## config.mk

```make
export PLATFORM = ihp-sg13g2
export DESIGN_NAME = adc_promedio_fifo
export DESIGN_NICKNAME = d
export VERILOG_FILES = /design/src/rtl/adc_pkg.sv /design/src/rtl/contador_sat.sv /design/src/rtl/adc_promedio_fifo.sv
export SDC_FILE = /design/constraint.sdc
export NUM_CORES = 1
export LEC_CHECK = 0
export ABC_AREA = 0
export ABC_CLOCK_PERIOD_IN_PS = 1700
export BUFFER_PORTS_ARGS = -buffer_cell sg13g2_buf_2
export CAP_MARGIN = 20
export CORE_MARGIN = 24
export CORE_UTILIZATION = 51
export CTS_CLUSTER_DIAMETER = 120
export DETAILED_ROUTE_END_ITERATION = 10
export GPL_TIMING_DRIVEN = 1
export PLACE_DENSITY_LB_ADDON = 0.25
export SYNTH_ARGS = -nofsm -noshare
export SYNTH_HDL_FRONTEND = slang
export SYNTH_SLANG_ARGS = --single-unit
```

## constraint.sdc

```tcl
create_clock -name clk_78MHz_i -period 1.7 [get_ports clk_78MHz_i]
set_input_delay 0.085 -clock clk_78MHz_i [delete_from_list [all_inputs] [get_ports clk_78MHz_i]]
set_output_delay 0.085 -clock clk_78MHz_i [all_outputs]
set_load 0.05 [all_outputs]
```

## src/rtl/adc_pkg.sv

```systemverilog
// rtl/adc_pkg.sv - shared ADC constants and averaging FSM state encoding
package adc_pkg;

  localparam int ADC_BITS = 12;
  localparam int SEQ_BITS = 4;

  typedef enum logic [1:0] {
    IDLE = 2'd0,
    ACUM = 2'd1,
    PEND = 2'd2
  } estado_t;

endpackage

```

## src/rtl/contador_sat.sv

```systemverilog
// rtl/contador_sat.sv - saturating up-counter
module contador_sat #(
  parameter int WIDTH = 8
) (
  input  logic             clk,
  input  logic             rst_n,
  input  logic             inc,
  output logic [WIDTH-1:0] count
);

  always_ff @(posedge clk or negedge rst_n) begin
    if (!rst_n) begin
      count <= '0;
    end else if (inc && (count != '1)) begin
      count <= count + WIDTH'(1);
    end
  end

endmodule

```

## src/rtl/adc_promedio_fifo.sv

```systemverilog
// rtl/adc_promedio_fifo.sv - averages 2^LOG2_PROM XADC samples and pushes {seq, mean} into a FIFO
module adc_promedio_fifo
  import adc_pkg::*;
#(
  parameter int LOG2_PROM = 2
) (
  input  logic        clk_78MHz_i,
  input  logic        reset_i,
  input  logic        enable_i,
  input  logic [15:0] data_i,
  input  logic        ready_i,
  input  logic        fifo_full_i,
  output logic        fifo_wr_en_o,
  output logic [15:0] fifo_din_o,
  output logic [7:0]  overflow_cnt_o,
  output logic        busy_o
);

  localparam int ACC_W = ADC_BITS + LOG2_PROM;
  localparam int CNT_W = (LOG2_PROM == 0) ? 1 : LOG2_PROM;
  localparam logic [CNT_W-1:0] CNT_MAX = CNT_W'((1 << LOG2_PROM) - 1);

  estado_t              state;
  logic [ACC_W-1:0]     acc;
  logic [ACC_W-1:0]     sum;
  logic [CNT_W-1:0]     cnt;
  logic [SEQ_BITS-1:0]  seq;
  logic [ADC_BITS-1:0]  mean_new;
  logic                 take;
  logic                 done;
  logic                 wr;
  logic                 drop;
  logic                 unused_status_bits;

  // The low nibble of the DRP word carries no sample data.
  assign unused_status_bits = ^data_i[3:0];

  assign take     = ready_i & enable_i;
  assign done     = take & (cnt == CNT_MAX);
  assign sum      = acc + ACC_W'(data_i[15:4]);
  assign mean_new = ADC_BITS'(sum >> LOG2_PROM);

  assign wr   = (state == PEND) & ~fifo_full_i;
  assign drop = (state == PEND) & done & fifo_full_i;

  assign fifo_wr_en_o = wr;
  assign busy_o       = (state == ACUM) || (state == PEND);

  always_ff @(posedge clk_78MHz_i or negedge reset_i) begin
    if (!reset_i) begin
      state      <= IDLE;
      acc        <= '0;
      cnt        <= '0;
      seq        <= '0;
      fifo_din_o <= '0;
    end else begin
      if (!enable_i) begin
        acc <= '0;
        cnt <= '0;
      end else if (take) begin
        if (done) begin
          acc <= '0;
          cnt <= '0;
        end else begin
          acc <= sum;
          cnt <= cnt + CNT_W'(1);
        end
      end

      if (wr) begin
        seq <= seq + SEQ_BITS'(1);
      end

      case (state)
        IDLE, ACUM: begin
          if (done) begin
            state      <= PEND;
            fifo_din_o <= {seq, mean_new};
          end else if (enable_i) begin
            state <= ACUM;
          end else begin
            state <= IDLE;
          end
        end
        PEND: begin
          // A block finishing while the old word leaves is reloaded with the next seq.
          if (done && wr) begin
            fifo_din_o <= {seq + SEQ_BITS'(1), mean_new};
          end else if (wr) begin
            state <= enable_i ? ACUM : IDLE;
          end
        end
        default: state <= IDLE;
      endcase
    end
  end

  contador_sat #(
    .WIDTH(8)
  ) u_overflow_cnt (
    .clk   (clk_78MHz_i),
    .rst_n (reset_i),
    .inc   (drop),
    .count (overflow_cnt_o)
  );

endmodule

```

==> qor.json, run 1 <==
{
  "placed_cells": {"value": 362},
  "flow.area_growth_from_synthesis": {"value": 17.15, "unit": "%"},
  "pins_over_their_fanout_limit": {"value": 0},
  "cts_buffers": {"value": 9},
  "finalMaxSlewViolations": {"value": 0},
  "worstSkewPairLatency": {"value": 0.23, "unit": "ns"},
  "clock_tree.htree_level_count": {"value": 3},
  "worstPathArrival": {"value": 1.91, "unit": "ns"},
  "routed_wl": {"value": 8.677, "unit": "mm"},
  "max_clock_freq": {"value": 551.6, "unit": "MHz"},
  "violated_checks": {"value": "setup timing"},
  "drtPass1Iterations": {"value": 4},
  "first_pass_grt_wire_length": {"value": 13.98, "unit": "mm"},
  "crit_slowest_cell": {"value": "or4_1"},
  "share_of_final_layout_standard_cells_stronger_than_drive_strength_1": {"value": 16.54, "unit": "%"},
  "placementRows": {"value": 24},
  "critical_path_peak_fanout": {"value": 4},
  "design.die.area": {"value": 20750, "unit": "µm²"},
  "setup.worst_path.class": {"value": "flop to flop"},
  "cell_chain_critical_path": {"value": "a22oi_1, or3_1, nand3_1, a221oi_1, nor4_2, or4_1, a221oi_1, buf_1, nor4_2, xnor2_1, o21ai_1"},
  "postSynthNetCount": {"value": 317},
  "report.power.total": {"value": 2.793, "unit": "mW"},
  "post-route-min-period": {"value": 1.813, "unit": "ns"},
  "switching_power_share_of_the_total": {"value": 25.25, "unit": "%"},
  "cp_data_required_time": {"value": 1.80, "unit": "ns"},
  "post_synth_most_frequent_cells": {"value": "dfrbpq_1 (46), nand2_1 (40), o21ai_1 (36)"},
  "coreArea": {"value": 8709, "unit": "µm²"},
  "critical_path.top_delay_family": {"value": "simple AND/OR/NAND/NOR gates"},
  "detail_route.vias_per_cell": {"value": 6.092},
  "grt_util_all_layers": {"value": 5.732, "unit": "%"},
  "dp_hpwl": {"value": 6.658, "unit": "mm"},
  "sequentialPowerShare": {"value": 62.2, "unit": "%"},
  "max_slew.worst_pin.slew": {"value": 0.2600, "unit": "ns"},
  "power.switching": {"value": 0.7053, "unit": "mW"},
  "clock_power_share": {"value": 15.4, "unit": "%"},
  "synth_top_cells_by_area": {"value": "dfrbpq_1 (48%), xnor2_1 (9.3%), o21ai_1 (6.9%), nand2_1 (6.2%), nor2_1 (3.1%)"},
  "largest_net_degree_at_the_start_of_global_routing": {"value": 9},
  "hold_path_startpoint": {"value": "fifo_full_i"},
  "clock-root-buffer": {"value": "buf_4"},
  "ant_nets": {"value": 0},
  "yosys.cell_count.top_type": {"value": "dfrbpq_1"},
  "report.final.hold_viol_count": {"value": 0},
  "grt_pass1_vias": {"value": 2321},
  "yosys.area_share.simple": {"value": 23.13, "unit": "%"},
  "internal_power": {"value": 2.087, "unit": "mW"},
  "rsz_0062_raised_after_global_routing": {"value": "true"},
  "synth_area": {"value": 4707, "unit": "µm²"},
  "nWellTaps": {"value": 0},
  "synth.ff_latch_count": {"value": 46},
  "route.vias.total": {"value": 2321},
  "portion_of_netlist_area_occupied_by_mux_cells": {"value": 0.3855, "unit": "%"},
  "synth_top_area_share": {"value": 47.88, "unit": "%"},
  "route.detailed.wl_per_inst": {"value": 22.77, "unit": "µm"},
  "port_buffers": {"value": 42},
  "overflow": {"value": 0},
  "clk_transition_reported_paths": {"value": 0.05, "unit": "ns"},
  "nNetsFinal": {"value": 402},
  "critPathBufInv": {"value": 1},
  "yosys_warnings": {"value": 1},
  "synth-seq-area-share": {"value": 47.88, "unit": "%"},
  "synth_ff_type": {"value": "dfrbpq_1"},
  "fin_ws": {"value": -0.1130, "unit": "ns"},
  "r2r-start": {"value": "acc[1]"},
  "io_pins": {"value": 47},
  "finalWeightedCongestion": {"value": 0.4706},
  "antenna_cells_inserted": {"value": 0},
  "initial_drc_count": {"value": 151},
  "dieHeight": {"value": 144.1, "unit": "µm"},
  "start_kind": {"value": "flop"},
  "synth_xor_area_share": {"value": 12.34, "unit": "%"},
  "largest_buffer_count_on_any_clock_path": {"value": 2},
  "cap_viol_max_count": {"value": 0},
  "syn_avg_cell_area": {"value": 15.90, "unit": "µm²"},
  "hold_path.class": {"value": "input port to flop"},
  "relSlewSlack": {"value": 89.63, "unit": "%"},
  "stdcell_count": {"value": 381},
  "critPathMaxStageDelay": {"value": 0.26, "unit": "ns"},
  "die_span_x": {"value": 144.1, "unit": "µm"},
  "netlist-cell-type-count": {"value": 27},
  "status": {"value": "finished with violations"},
  "initial_core_util": {"value": 54.04, "unit": "%"},
  "worst_clock_skew": {"value": 0.004086, "unit": "ns"},
  "postSynthCellCount": {"value": 296},
  "power.combinational.fraction": {"value": 22.5, "unit": "%"},
  "period_share": {"value": 106.6, "unit": "%"},
  "synth_comb_area_leader": {"value": "simple AND/OR/NAND/NOR gates"},
  "synth_compound_gate_area_share": {"value": 13.22, "unit": "%"},
  "setup_viol_count_final": {"value": 8},
  "synth_top_area_cell": {"value": "dfrbpq_1"},
  "power.density_cell_area": {"value": 506.5, "unit": "nW/µm²"},
  "route.detailed.drc": {"value": 0},
  "tritoncts_num_sinks": {"value": 46},
  "endpoint_kind": {"value": "flop"},
  "antenna_violations_before_repair": {"value": 0},
  "power.ir.vdd_worst": {"value": 0.005820, "unit": "V"},
  "cp-startpoint": {"value": "acc[1]"},
  "tritoncts": {"value": "done"},
  "power.static_leakage": {"value": 226.3, "unit": "nW"}
}
-- worst reg2reg max path: stages, from the launching register on --
cell and delay [ns]:
dfrbpq_2 0.20, a22oi_1 0.10, or3_1 0.11, nand3_1 0.13, a221oi_1 0.23, nor4_2 0.10
or4_1 0.26, a221oi_1 0.19, buf_1 0.12, nor4_2 0.06, xnor2_1 0.10, o21ai_1 0.09
-- metal layers --
| metal | part of all wire [%] | routed length, µm | global-route usage, % |
|---|---|---|---|
| Metal5 | 0 | 0 | 0 |
| Metal4 | 2.6 | 229 | 0 |
| Metal3 | 44 | 3833 | 8.823 |
| Metal2 | 53 | 4614 | 14.78 |
-- layout make-up --
cell class,count,area [µm²]
clock buffer,9,130.6
inverter,13,70.76
multi-input combinational,227,2357
timing repair buffer,84,689.5
fill,461,3195
sequential,46,2255
clock inverter,2,10.89
-- kinds of logic (layout without fill, tap and decap cells) --
logic type,Yosys count,count (layout)
AOI/OAI and AO/OA,61,61
xor gates and xnor gates,40,40
buffers and inverters,23,108
DFF,46,46
muxes,1,1
and+or+nand+nor,125,125
-- repair_timing --
item | 4_1_cts | 5_1_grt
setup buffers | 6 | 8
pin swaps | 9 | 20
hold buffers | 0 | 0
endpoints found under the setup margin | 6 | 13
resized for setup | 2 | 7
-- power groups by stage --
stage	clock [mW]	sequential (mW)	combinational [mW]
2_1_floorplan	0	1.88	0.282
3_3_place_gp	0	1.75	0.593
3_5_place_dp	0	1.76	0.605
4_1_cts	0.439	1.74	0.617
5_1_grt	0.481	1.75	0.688
6_report	0.429	1.74	0.627
-- flip-flops by register name, indices dropped and copies added (netlist names) --
| register | cells |
|---|---|
| state | 2 |
| fifo_din_o | 16 |
| acc | 14 |
| u_overflow_cnt.count | 8 |
| seq | 4 |
| cnt | 2 |
-- layout by cell type (no fill, tap or decap), types with 8 or more instances in the layout --
master	Yosys	layout
a22oi_1	8	8
and2_1	14	14
buf_1	10	40
buf_2	0	44
buf_4	0	9
dfrbpq_1	46	45
inv_1	13	15
nand2_1	40	39
nand3_1	9	9
nand4_1	9	9
nor2_1	20	18
o21ai_1	36	36
or2_1	8	8
xnor2_1	30	30
xor2_1	10	10
-- worst paths after layout --
kind / cells past startpoint / to / slack (ns)
setup / recovery: 11 / fifo_din_o[10] / -0.11
hold / removal: 3 / state[1] / 0.05
setup reg to reg: 11 / fifo_din_o[10] / -0.11
hold reg to reg: 2 / fifo_din_o[2] / 0.28
max in group asynchronous: 3 / fifo_din_o[8] / 1.09
min in group asynchronous: 1 / acc[2] / 0.07
-- per-stage QoR --
step	utilization [%]	instance area (µm²)	TNS (ns)	hold WS [ns]	setup WS [ns]
4_1_cts	62.69	5460	-0.08476	0.04566	-0.03754
3_5_place_dp	60.44	5264	-0.3259	0.2757	-0.1092
5_1_grt	63.31	5514	-1.748	0.04050	-0.2187
6_report	63.31	5514	-0.5980	0.05216	-0.1130
2_1_floorplan	-	4707	0	0.1715	0.002101
3_3_place_gp	60.44	5264	-0.1482	0.2711	-0.05760
Power figures use the tool's default switching activity.
==> run 2, diff against run 1 <==
--- a/config.mk
+++ b/config.mk
@@ -11,6 +11,7 @@
 export CAP_MARGIN = 20
 export CORE_MARGIN = 24
 export CORE_UTILIZATION = 51
+export CTS_BUF_LIST = sg13g2_buf_8 sg13g2_buf_16
 export CTS_CLUSTER_DIAMETER = 120
 export DETAILED_ROUTE_END_ITERATION = 10
 export GPL_TIMING_DRIVEN = 1
==> run 2 against run 1 <==
Compared with the run above: the flow still finishes with violations (setup timing); core utilization grew 0.98 points; sequential share of layout area decreased by 0.62 points; highest routed layer unchanged; wire length rose by 1.2%; sequential power about the same; first-iteration DRC count is 6.0% higher; critical endpoint unchanged; critical path type unchanged.
==> qor.json, run 2 (synthesis results as in run 1) <==
{
  "initial_drc_count": {"value": 160, "change": "was 151"},
  "nWellTaps": {"value": 0, "change": "unchanged"},
  "period_share": {"value": 107.8, "unit": "%", "change": "was 106.6%"},
  "worst_clock_skew": {"value": 0.002664, "unit": "ns", "change": "was 0.004086 ns"},
  "io_pins": {"value": 47, "change": "unchanged"},
  "setup.worst_path.class": {"value": "flop to flop", "change": "unchanged"},
  "placementRows": {"value": 24, "change": "unchanged"},
  "initial_core_util": {"value": 54.04, "unit": "%", "change": "unchanged"},
  "critPathMaxStageDelay": {"value": 0.26, "unit": "ns", "change": "about the same"},
  "layout.cells.most_common_list": {"value": "buf_2 (46), dfrbpq_1 (45), nand2_1 (39), buf_1 (38), o21ai_1 (36)", "change": "was dfrbpq_1 (45), buf_2 (44), buf_1 (40), nand2_1 (39), o21ai_1 (36)"},
  "detailroute.wirelength.metal3": {"value": 3.805, "unit": "mm", "change": "was 3.833 mm"},
  "tritoncts": {"value": "done", "change": "unchanged"},
  "antenna_violations_before_repair": {"value": 0, "change": "unchanged"},
  "power.density_cell_area": {"value": 541.1, "unit": "nW/µm²", "change": "was 506.5 nW/µm²"},
  "grt_pass1_vias": {"value": 2311, "change": "was 2321"},
  "first_pass_grt_wire_length": {"value": 14.09, "unit": "mm", "change": "was 13.98 mm"},
  "design.die.area": {"value": 20750, "unit": "µm²", "change": "unchanged"},
  "hold_path.class": {"value": "input port to flop", "change": "unchanged"},
  "ant_nets": {"value": 0, "change": "unchanged"},
  "routed-wl-metal4": {"value": 226, "unit": "µm", "change": "was 229 µm"},
  "die_span_x": {"value": 144.1, "unit": "µm", "change": "unchanged"},
  "dp_hpwl": {"value": 6.658, "unit": "mm", "change": "unchanged"},
  "route.detailed.drc": {"value": 0, "change": "unchanged"},
  "max_slew.worst_pin.slew": {"value": 0.2642, "unit": "ns", "change": "was 0.2600 ns"},
  "rsz_0062_raised_after_global_routing": {"value": "true", "change": "unchanged"},
  "route.detailed.wl_per_inst": {"value": 23.04, "unit": "µm", "change": "was 22.77 µm"},
  "critical_path.top_delay_family": {"value": "simple AND/OR/NAND/NOR gates", "change": "unchanged"},
  "endpoint_kind": {"value": "flop", "change": "unchanged"},
  "max_clock_freq": {"value": 545.9, "unit": "MHz", "change": "was 551.6 MHz"},
  "start_kind": {"value": "flop", "change": "unchanged"},
  "nNetsFinal": {"value": 402, "change": "unchanged"},
  "finalMaxSlewViolations": {"value": 0, "change": "unchanged"},
  "largest_net_degree_at_the_start_of_global_routing": {"value": 9, "change": "unchanged"},
  "violated_checks": {"value": "setup timing", "change": "unchanged"},
  "setup_viol_count_final": {"value": 8, "change": "unchanged"},
  "metal2_wirelength": {"value": 4.746, "unit": "mm", "change": "was 4.614 mm"},
  "route.vias.total": {"value": 2332, "change": "was 2321"},
  "relSlewSlack": {"value": 89.46, "unit": "%", "change": "was 89.63%"},
  "dieHeight": {"value": 144.1, "unit": "µm", "change": "unchanged"},
  "overflow": {"value": 0, "change": "unchanged"},
  "power.static_leakage": {"value": 224.2, "unit": "nW", "change": "was 226.3 nW"},
  "coreArea": {"value": 8709, "unit": "µm²", "change": "unchanged"},
  "fin_ws": {"value": -0.1319, "unit": "ns", "change": "was -0.1130 ns"},
  "drtPass1Iterations": {"value": 4, "change": "unchanged"},
  "port_buffers": {"value": 42, "change": "unchanged"},
  "largest_buffer_count_on_any_clock_path": {"value": 2, "change": "unchanged"},
  "critPathBufInv": {"value": 1, "change": "unchanged"},
  "clk_transition_reported_paths": {"value": 0.03, "unit": "ns", "change": "was 0.05 ns"},
  "flow.area_growth_from_synthesis": {"value": 18.97, "unit": "%", "change": "was 17.15%"},
  "post-route-min-period": {"value": 1.832, "unit": "ns", "change": "was 1.813 ns"},
  "cts_hold_repair.buffers": {"value": 0, "change": "unchanged"},
  "crit_slowest_cell": {"value": "or4_1", "change": "unchanged"},
  "worstSkewPairLatency": {"value": 0.17, "unit": "ns", "change": "was 0.23 ns"},
  "hold-worst-slack": {"value": 0.1070, "unit": "ns", "change": "was 0.05216 ns"},
  "grt_util_all_layers": {"value": 5.831, "unit": "%", "change": "was 5.732%"},
  "share_of_final_layout_standard_cells_stronger_than_drive_strength_1": {"value": 17.06, "unit": "%", "change": "was 16.54%"},
  "reg_top3": {"value": "fifo_din_o (16), acc (14), u_overflow_cnt.count (8)", "change": "unchanged"},
  "antenna_cells_inserted": {"value": 0, "change": "unchanged"},
  "worstPathArrival": {"value": 1.87, "unit": "ns", "change": "was 1.91 ns"},
  "max_ffs_per_register": {"value": 16, "change": "unchanged"},
  "routed_wl": {"value": 8.778, "unit": "mm", "change": "was 8.677 mm"},
  "critical_path_peak_fanout": {"value": 4, "change": "unchanged"},
  "rrSetupSlack": {"value": -0.13, "unit": "ns", "change": "was -0.11 ns"},
  "max_flop_register": {"value": "fifo_din_o", "change": "unchanged"},
  "cts_buffers": {"value": 9, "change": "unchanged"},
  "cp_data_required_time": {"value": 1.74, "unit": "ns", "change": "was 1.80 ns"},
  "clock_tree.htree_level_count": {"value": 3, "change": "unchanged"},
  "cap_viol_max_count": {"value": 0, "change": "unchanged"},
  "power.ir.vdd_worst": {"value": 0.005846, "unit": "V", "change": "was 0.005820 V"},
  "finalWeightedCongestion": {"value": 0.4706, "change": "unchanged"},
  "report.power.total": {"value": 3.030, "unit": "mW", "change": "was 2.793 mW"},
  "report.final.hold_viol_count": {"value": 0, "change": "unchanged"},
  "tritoncts_num_sinks": {"value": 46, "change": "unchanged"},
  "pins_over_their_fanout_limit": {"value": 0, "change": "unchanged"},
  "status": {"value": "finished with violations", "change": "unchanged"},
  "clock-root-buffer": {"value": "buf_8", "change": "was buf_4"},
  "detail_route.vias_per_cell": {"value": 6.121, "change": "was 6.092"},
  "cell_chain_critical_path": {"value": "a22oi_1, or3_1, nand3_1, a221oi_1, nor4_2, or4_1, a221oi_1, buf_1, nor4_2, xnor2_1, o21ai_1", "change": "unchanged"},
  "most_common_cell_after_layout_fill_and_taps_aside": {"value": "buf_2", "change": "was dfrbpq_1"}
}
[run 2: cell types whose count changed in the layout (fill, tap and decap cells not counted)]
cell   previous run  this run
buf_4             9         0
buf_8             0         9
buf_1            40        38
buf_2            44        46
[run 2: worst register-to-register path, stage delays in order (launching register included)]
cell      delay [ns]
dfrbpq_2        0.19
a22oi_1         0.11
or3_1           0.14
nand3_1         0.13
a221oi_1        0.23
nor4_2          0.10
or4_1           0.26
a221oi_1        0.19
buf_1           0.11
nor4_2          0.06
xnor2_1         0.10
o21ai_1         0.08
[run 2: repair_timing]
| item | CTS | global route |
|---|---|---|
| setup buffers | 5 | 9 |
| setup endpoints to repair | 8 | 13 |
| gates resized for setup | 2 | 8 |
| pin swaps | 9 | 20 |
[run 2: cell type report]
type	instances	area, µm²
multi-input combinational	227	2357
clock inverter	2	10.89
timing repair buffer	84	693.1
sequential	46	2255
fill	454	3110
inverter	13	70.76
clock buffer	9	212.3
[run 2: per-layer routing]
metal	global-route usage, %	share of wire [%]
Metal2	15.23	54
Metal5	0	0
Metal4	0	2.6
Metal3	8.823	43
[run 2: final timing paths]
kind,start,to,cells after the start
max in group asynchronous,reset_i,fifo_din_o[11],3
min in group asynchronous,reset_i,acc[2],1
hold / removal,fifo_full_i,state[1],3
setup / recovery,acc[1],fifo_din_o[10],11
setup reg to reg,acc[1],fifo_din_o[10],11
hold reg to reg,fifo_din_o[2],fifo_din_o[2],2
[run 2: per-stage QoR]
step	util, %	setup TNS [ns]	std cells	instance area (µm²)	setup WS (ns)
final	64.29	-0.8019	381	5599	-0.1319
after global routing	64.29	-1.853	381	5599	-0.2181
after CTS	63.56	-0.1291	377	5536	-0.04442
after detailed placement	60.44	-0.3259	362	5264	-0.1092
after global placement	60.44	-0.1482	362	5264	-0.05760
after floorplan	-	0	296	4707	0.002101
[run 2: power by group]
part | internal (mW) | switching (mW)
clock network | 0.392 | 0.268
logic | 0.231 | 0.396
registers | 1.66 | 0.0775
==> run 3, diff against run 2 <==
--- a/config.mk
+++ b/config.mk
@@ -16,6 +16,7 @@
 export DETAILED_ROUTE_END_ITERATION = 10
 export GPL_TIMING_DRIVEN = 1
 export PLACE_DENSITY_LB_ADDON = 0.25
+export SETUP_SLACK_MARGIN = 0.5
 export SYNTH_ARGS = -nofsm -noshare
 export SYNTH_HDL_FRONTEND = slang
 export SYNTH_SLANG_ARGS = --single-unit
==> run 3 against run 2 <==
Compared with the run above: the flow still finishes with violations (setup timing); register-to-register slack improved by 0.08 ns; final area increased by 1.0%; fmax increased by 4.4%; core utilization increased by 0.65 points; setup slack improved by 0.078 ns; clock power increased by 3%; highest routed layer unchanged; critical path depth increased by 2; power increased by 0.59%; via count decreased by 4.3%; clock skew increased by 0.00092 ns.
==> qor.json, run 3 (synthesis results as in run 1) <==
{
  "status": {"value": "finished with violations", "change": "unchanged"},
  "violated_checks": {"value": "setup timing", "change": "unchanged"},
  "r2r-start": {"value": "acc[1]", "change": "unchanged"},
  "power.ir.vdd_worst": {"value": 0.003475, "unit": "V", "change": "was 0.005846 V"},
  "tritoncts": {"value": "done", "change": "unchanged"},
  "flow.area_growth_from_synthesis": {"value": 20.16, "unit": "%", "change": "was 18.97%"},
  "max_ffs_per_register": {"value": 16, "change": "unchanged"},
  "ant_nets": {"value": 0, "change": "unchanged"},
  "nNetsFinal": {"value": 401, "change": "was 402"},
  "route.detailed.wl_per_inst": {"value": 21.51, "unit": "µm", "change": "was 23.04 µm"},
  "worstPathArrival": {"value": 1.81, "unit": "ns", "change": "was 1.87 ns"},
  "cts_hold_repair.buffers": {"value": 0, "change": "unchanged"},
  "most_common_cell_after_layout_fill_and_taps_aside": {"value": "buf_2", "change": "unchanged"},
  "setup.worst_path.class": {"value": "flop to flop", "change": "unchanged"},
  "clk_transition_reported_paths": {"value": 0.03, "unit": "ns", "change": "about the same"},
  "antenna_cells_inserted": {"value": 0, "change": "unchanged"},
  "placementRows": {"value": 24, "change": "unchanged"},
  "nFillCells": {"value": 440, "change": "was 454"},
  "layout.cells.most_common_list": {"value": "buf_2 (52), dfrbpq_1 (39), nand2_1 (38), o21ai_1 (36), buf_1 (31)", "change": "was buf_2 (46), dfrbpq_1 (45), nand2_1 (39), buf_1 (38), o21ai_1 (36)"},
  "first_pass_grt_wire_length": {"value": 13.41, "unit": "mm", "change": "was 14.09 mm"},
  "initial_core_util": {"value": 54.04, "unit": "%", "change": "unchanged"},
  "hold_path.class": {"value": "input port to flop", "change": "unchanged"},
  "dp_hpwl": {"value": 6.426, "unit": "mm", "change": "was 6.658 mm"},
  "place_ws": {"value": -0.06022, "unit": "ns", "change": "was -0.1092 ns"},
  "seq_area": {"value": 2266, "unit": "µm²", "change": "was 2255 µm²"},
  "design.die.area": {"value": 20750, "unit": "µm²", "change": "unchanged"},
  "pins_over_their_fanout_limit": {"value": 0, "change": "unchanged"},
  "coreArea": {"value": 8709, "unit": "µm²", "change": "unchanged"},
  "final_util": {"value": 64.94, "unit": "%", "change": "was 64.29%"},
  "report.final.hold_viol_count": {"value": 0, "change": "unchanged"},
  "cp-startpoint": {"value": "acc[1]", "change": "unchanged"},
  "cp_data_required_time": {"value": 1.75, "unit": "ns", "change": "was 1.74 ns"},
  "detail_route.vias_per_cell": {"value": 5.813, "change": "was 6.121"},
  "max_flop_register": {"value": "fifo_din_o", "change": "unchanged"},
  "drtPass1Iterations": {"value": 4, "change": "unchanged"},
  "grt_util_all_layers": {"value": 5.436, "unit": "%", "change": "was 5.831%"},
  "setup_viol_count_final": {"value": 9, "change": "was 8"},
  "worst_clock_skew": {"value": 0.003586, "unit": "ns", "change": "was 0.002664 ns"},
  "grt_pass1_vias": {"value": 2257, "change": "was 2311"},
  "port_buffers": {"value": 42, "change": "unchanged"},
  "power.density_cell_area": {"value": 538.8, "unit": "nW/µm²", "change": "was 541.1 nW/µm²"},
  "reg_top3": {"value": "fifo_din_o (16), acc (14), u_overflow_cnt.count (8)", "change": "unchanged"},
  "cts_buffers": {"value": 9, "change": "unchanged"},
  "tritoncts_num_sinks": {"value": 46, "change": "unchanged"},
  "critical_path_peak_fanout": {"value": 3, "change": "was 4"},
  "routed_wl": {"value": 8.260, "unit": "mm", "change": "was 8.778 mm"},
  "largest_net_degree_at_the_start_of_global_routing": {"value": 9, "change": "unchanged"},
  "reg2reg_depth": {"value": 13, "change": "was 11"},
  "clock_tree.htree_level_count": {"value": 3, "change": "unchanged"},
  "rsz_0062_raised_after_global_routing": {"value": "true", "change": "unchanged"},
  "post-route-min-period": {"value": 1.754, "unit": "ns", "change": "was 1.832 ns"},
  "relSlewSlack": {"value": 90.68, "unit": "%", "change": "was 89.46%"},
  "cap_viol_max_count": {"value": 0, "change": "unchanged"},
  "clock-root-buffer": {"value": "buf_8", "change": "unchanged"},
  "initial_drc_count": {"value": 137, "change": "was 160"},
  "multi_input_combinational_cell_area": {"value": 2375, "unit": "µm²", "change": "was 2357 µm²"},
  "finalWeightedCongestion": {"value": 0.4953, "change": "was 0.4706"},
  "finalMaxSlewViolations": {"value": 0, "change": "unchanged"},
  "period_share": {"value": 103.2, "unit": "%", "change": "was 107.8%"},
  "route.vias.total": {"value": 2232, "change": "was 2332"},
  "io_pins": {"value": 47, "change": "unchanged"},
  "hold_path_startpoint": {"value": "fifo_full_i", "change": "unchanged"},
  "largest_buffer_count_on_any_clock_path": {"value": 2, "change": "unchanged"},
  "overflow": {"value": 0, "change": "unchanged"},
  "worstSkewPairLatency": {"value": 0.17, "unit": "ns", "change": "about the same"},
  "max_slew.worst_pin.slew": {"value": 0.2336, "unit": "ns", "change": "was 0.2642 ns"},
  "max_clock_freq": {"value": 570.1, "unit": "MHz", "change": "was 545.9 MHz"},
  "power.static_leakage": {"value": 225.1, "unit": "nW", "change": "was 224.2 nW"},
  "start_kind": {"value": "flop", "change": "unchanged"},
  "dieHeight": {"value": 144.1, "unit": "µm", "change": "unchanged"},
  "fin_ws": {"value": -0.05405, "unit": "ns", "change": "was -0.1319 ns"},
  "endpoint_kind": {"value": "flop", "change": "unchanged"},
  "hold-path-cell-count": {"value": 3, "change": "unchanged"},
  "hold-worst-slack": {"value": 0.1219, "unit": "ns", "change": "was 0.1070 ns"},
  "antenna_violations_before_repair": {"value": 0, "change": "unchanged"},
  "route.detailed.drc": {"value": 0, "change": "unchanged"},
  "nWellTaps": {"value": 0, "change": "unchanged"},
  "share_of_final_layout_standard_cells_stronger_than_drive_strength_1": {"value": 21.35, "unit": "%", "change": "was 17.06%"},
  "die_span_x": {"value": 144.1, "unit": "µm", "change": "unchanged"}
}
run 3: cell types whose count changed in the layout (fill, tap and decap cells not counted), moves of 2 or more:
cell	previous run	this run
nor2b_1	3	1
inv_1	15	18
dfrbpq_2	1	7
buf_1	38	31
buf_2	46	52
nor2b_2	1	3
dfrbpq_1	45	39
run 3: per-layer routing:
layer | global-route usage (%) | up-vias | routed length, µm
Metal4 | 0 | 0 | 112
Metal2 | 13.49 | 973 | 4407
Metal1 | - | 1225 | -
Metal3 | 8.773 | 34 | 3739
Metal5 | 0 | - | 0
run 3: cell type report:
cell class / count / area share, %
Multi-Input combinational cell: 227 / 42.00
Sequential cell: 46 / 40.07
Timing Repair Buffer: 83 / 12.32
Clock buffer: 9 / 3.754
Inverter: 13 / 1.283
Clock inverter: 6 / 0.5775
run 3: worst max-delay path, stage by stage (launching register included):
cell      delay (ns)
dfrbpq_2        0.19
a22oi_1         0.10
or3_1           0.11
nand3_1         0.10
buf_1           0.10
a221oi_1        0.20
nor4_2          0.09
or4_1           0.18
buf_2           0.09
nand3_1         0.04
nand4_1         0.10
buf_2           0.12
o21ai_1         0.09
mux2_1          0.11
run 3: worst paths after layout:
kind                       slack (ns)                      end
min in group asynchronous        0.13                   acc[5]
setup / recovery                -0.05                  acc[11]
setup reg to reg                -0.05                  acc[11]
hold / removal                   0.12                 state[1]
hold reg to reg                  0.28           fifo_din_o[14]
max in group asynchronous        1.01  u_overflow_cnt.count[3]
run 3: timing repair:
| action | in CTS | in global routing |
|---|---|---|
| setup buffers | 10 | 2 |
| pin swaps | 23 | 16 |
| setup endpoints to repair | 30 | 30 |
| resized for setup | 11 | 8 |
run 3: where the power goes:
group / switching (mW) / internal [mW] / total, mW
Clock: 0.277 / 0.400 / 0.677
Sequential: 0.0813 / 1.67 / 1.75
Combinational: 0.389 / 0.235 / 0.623
Total: 0.747 / 2.30 / 3.05
run 3: stage by stage:
| step | setup TNS [ns] | std cells | power (mW) | instance area [µm²] |
|---|---|---|---|---|
| final | -0.2895 | 384 | 3.047 | 5655 |
| after global routing | -1.879 | 384 | 3.177 | 5655 |
| after CTS | -0.2662 | 382 | 3.055 | 5619 |
| after detailed placement | -0.1986 | 357 | 2.360 | 5253 |
| after global placement | -0.02120 | 357 | 2.344 | 5253 |
| after floorplan | 0 | 296 | 2.161 | 4730 |
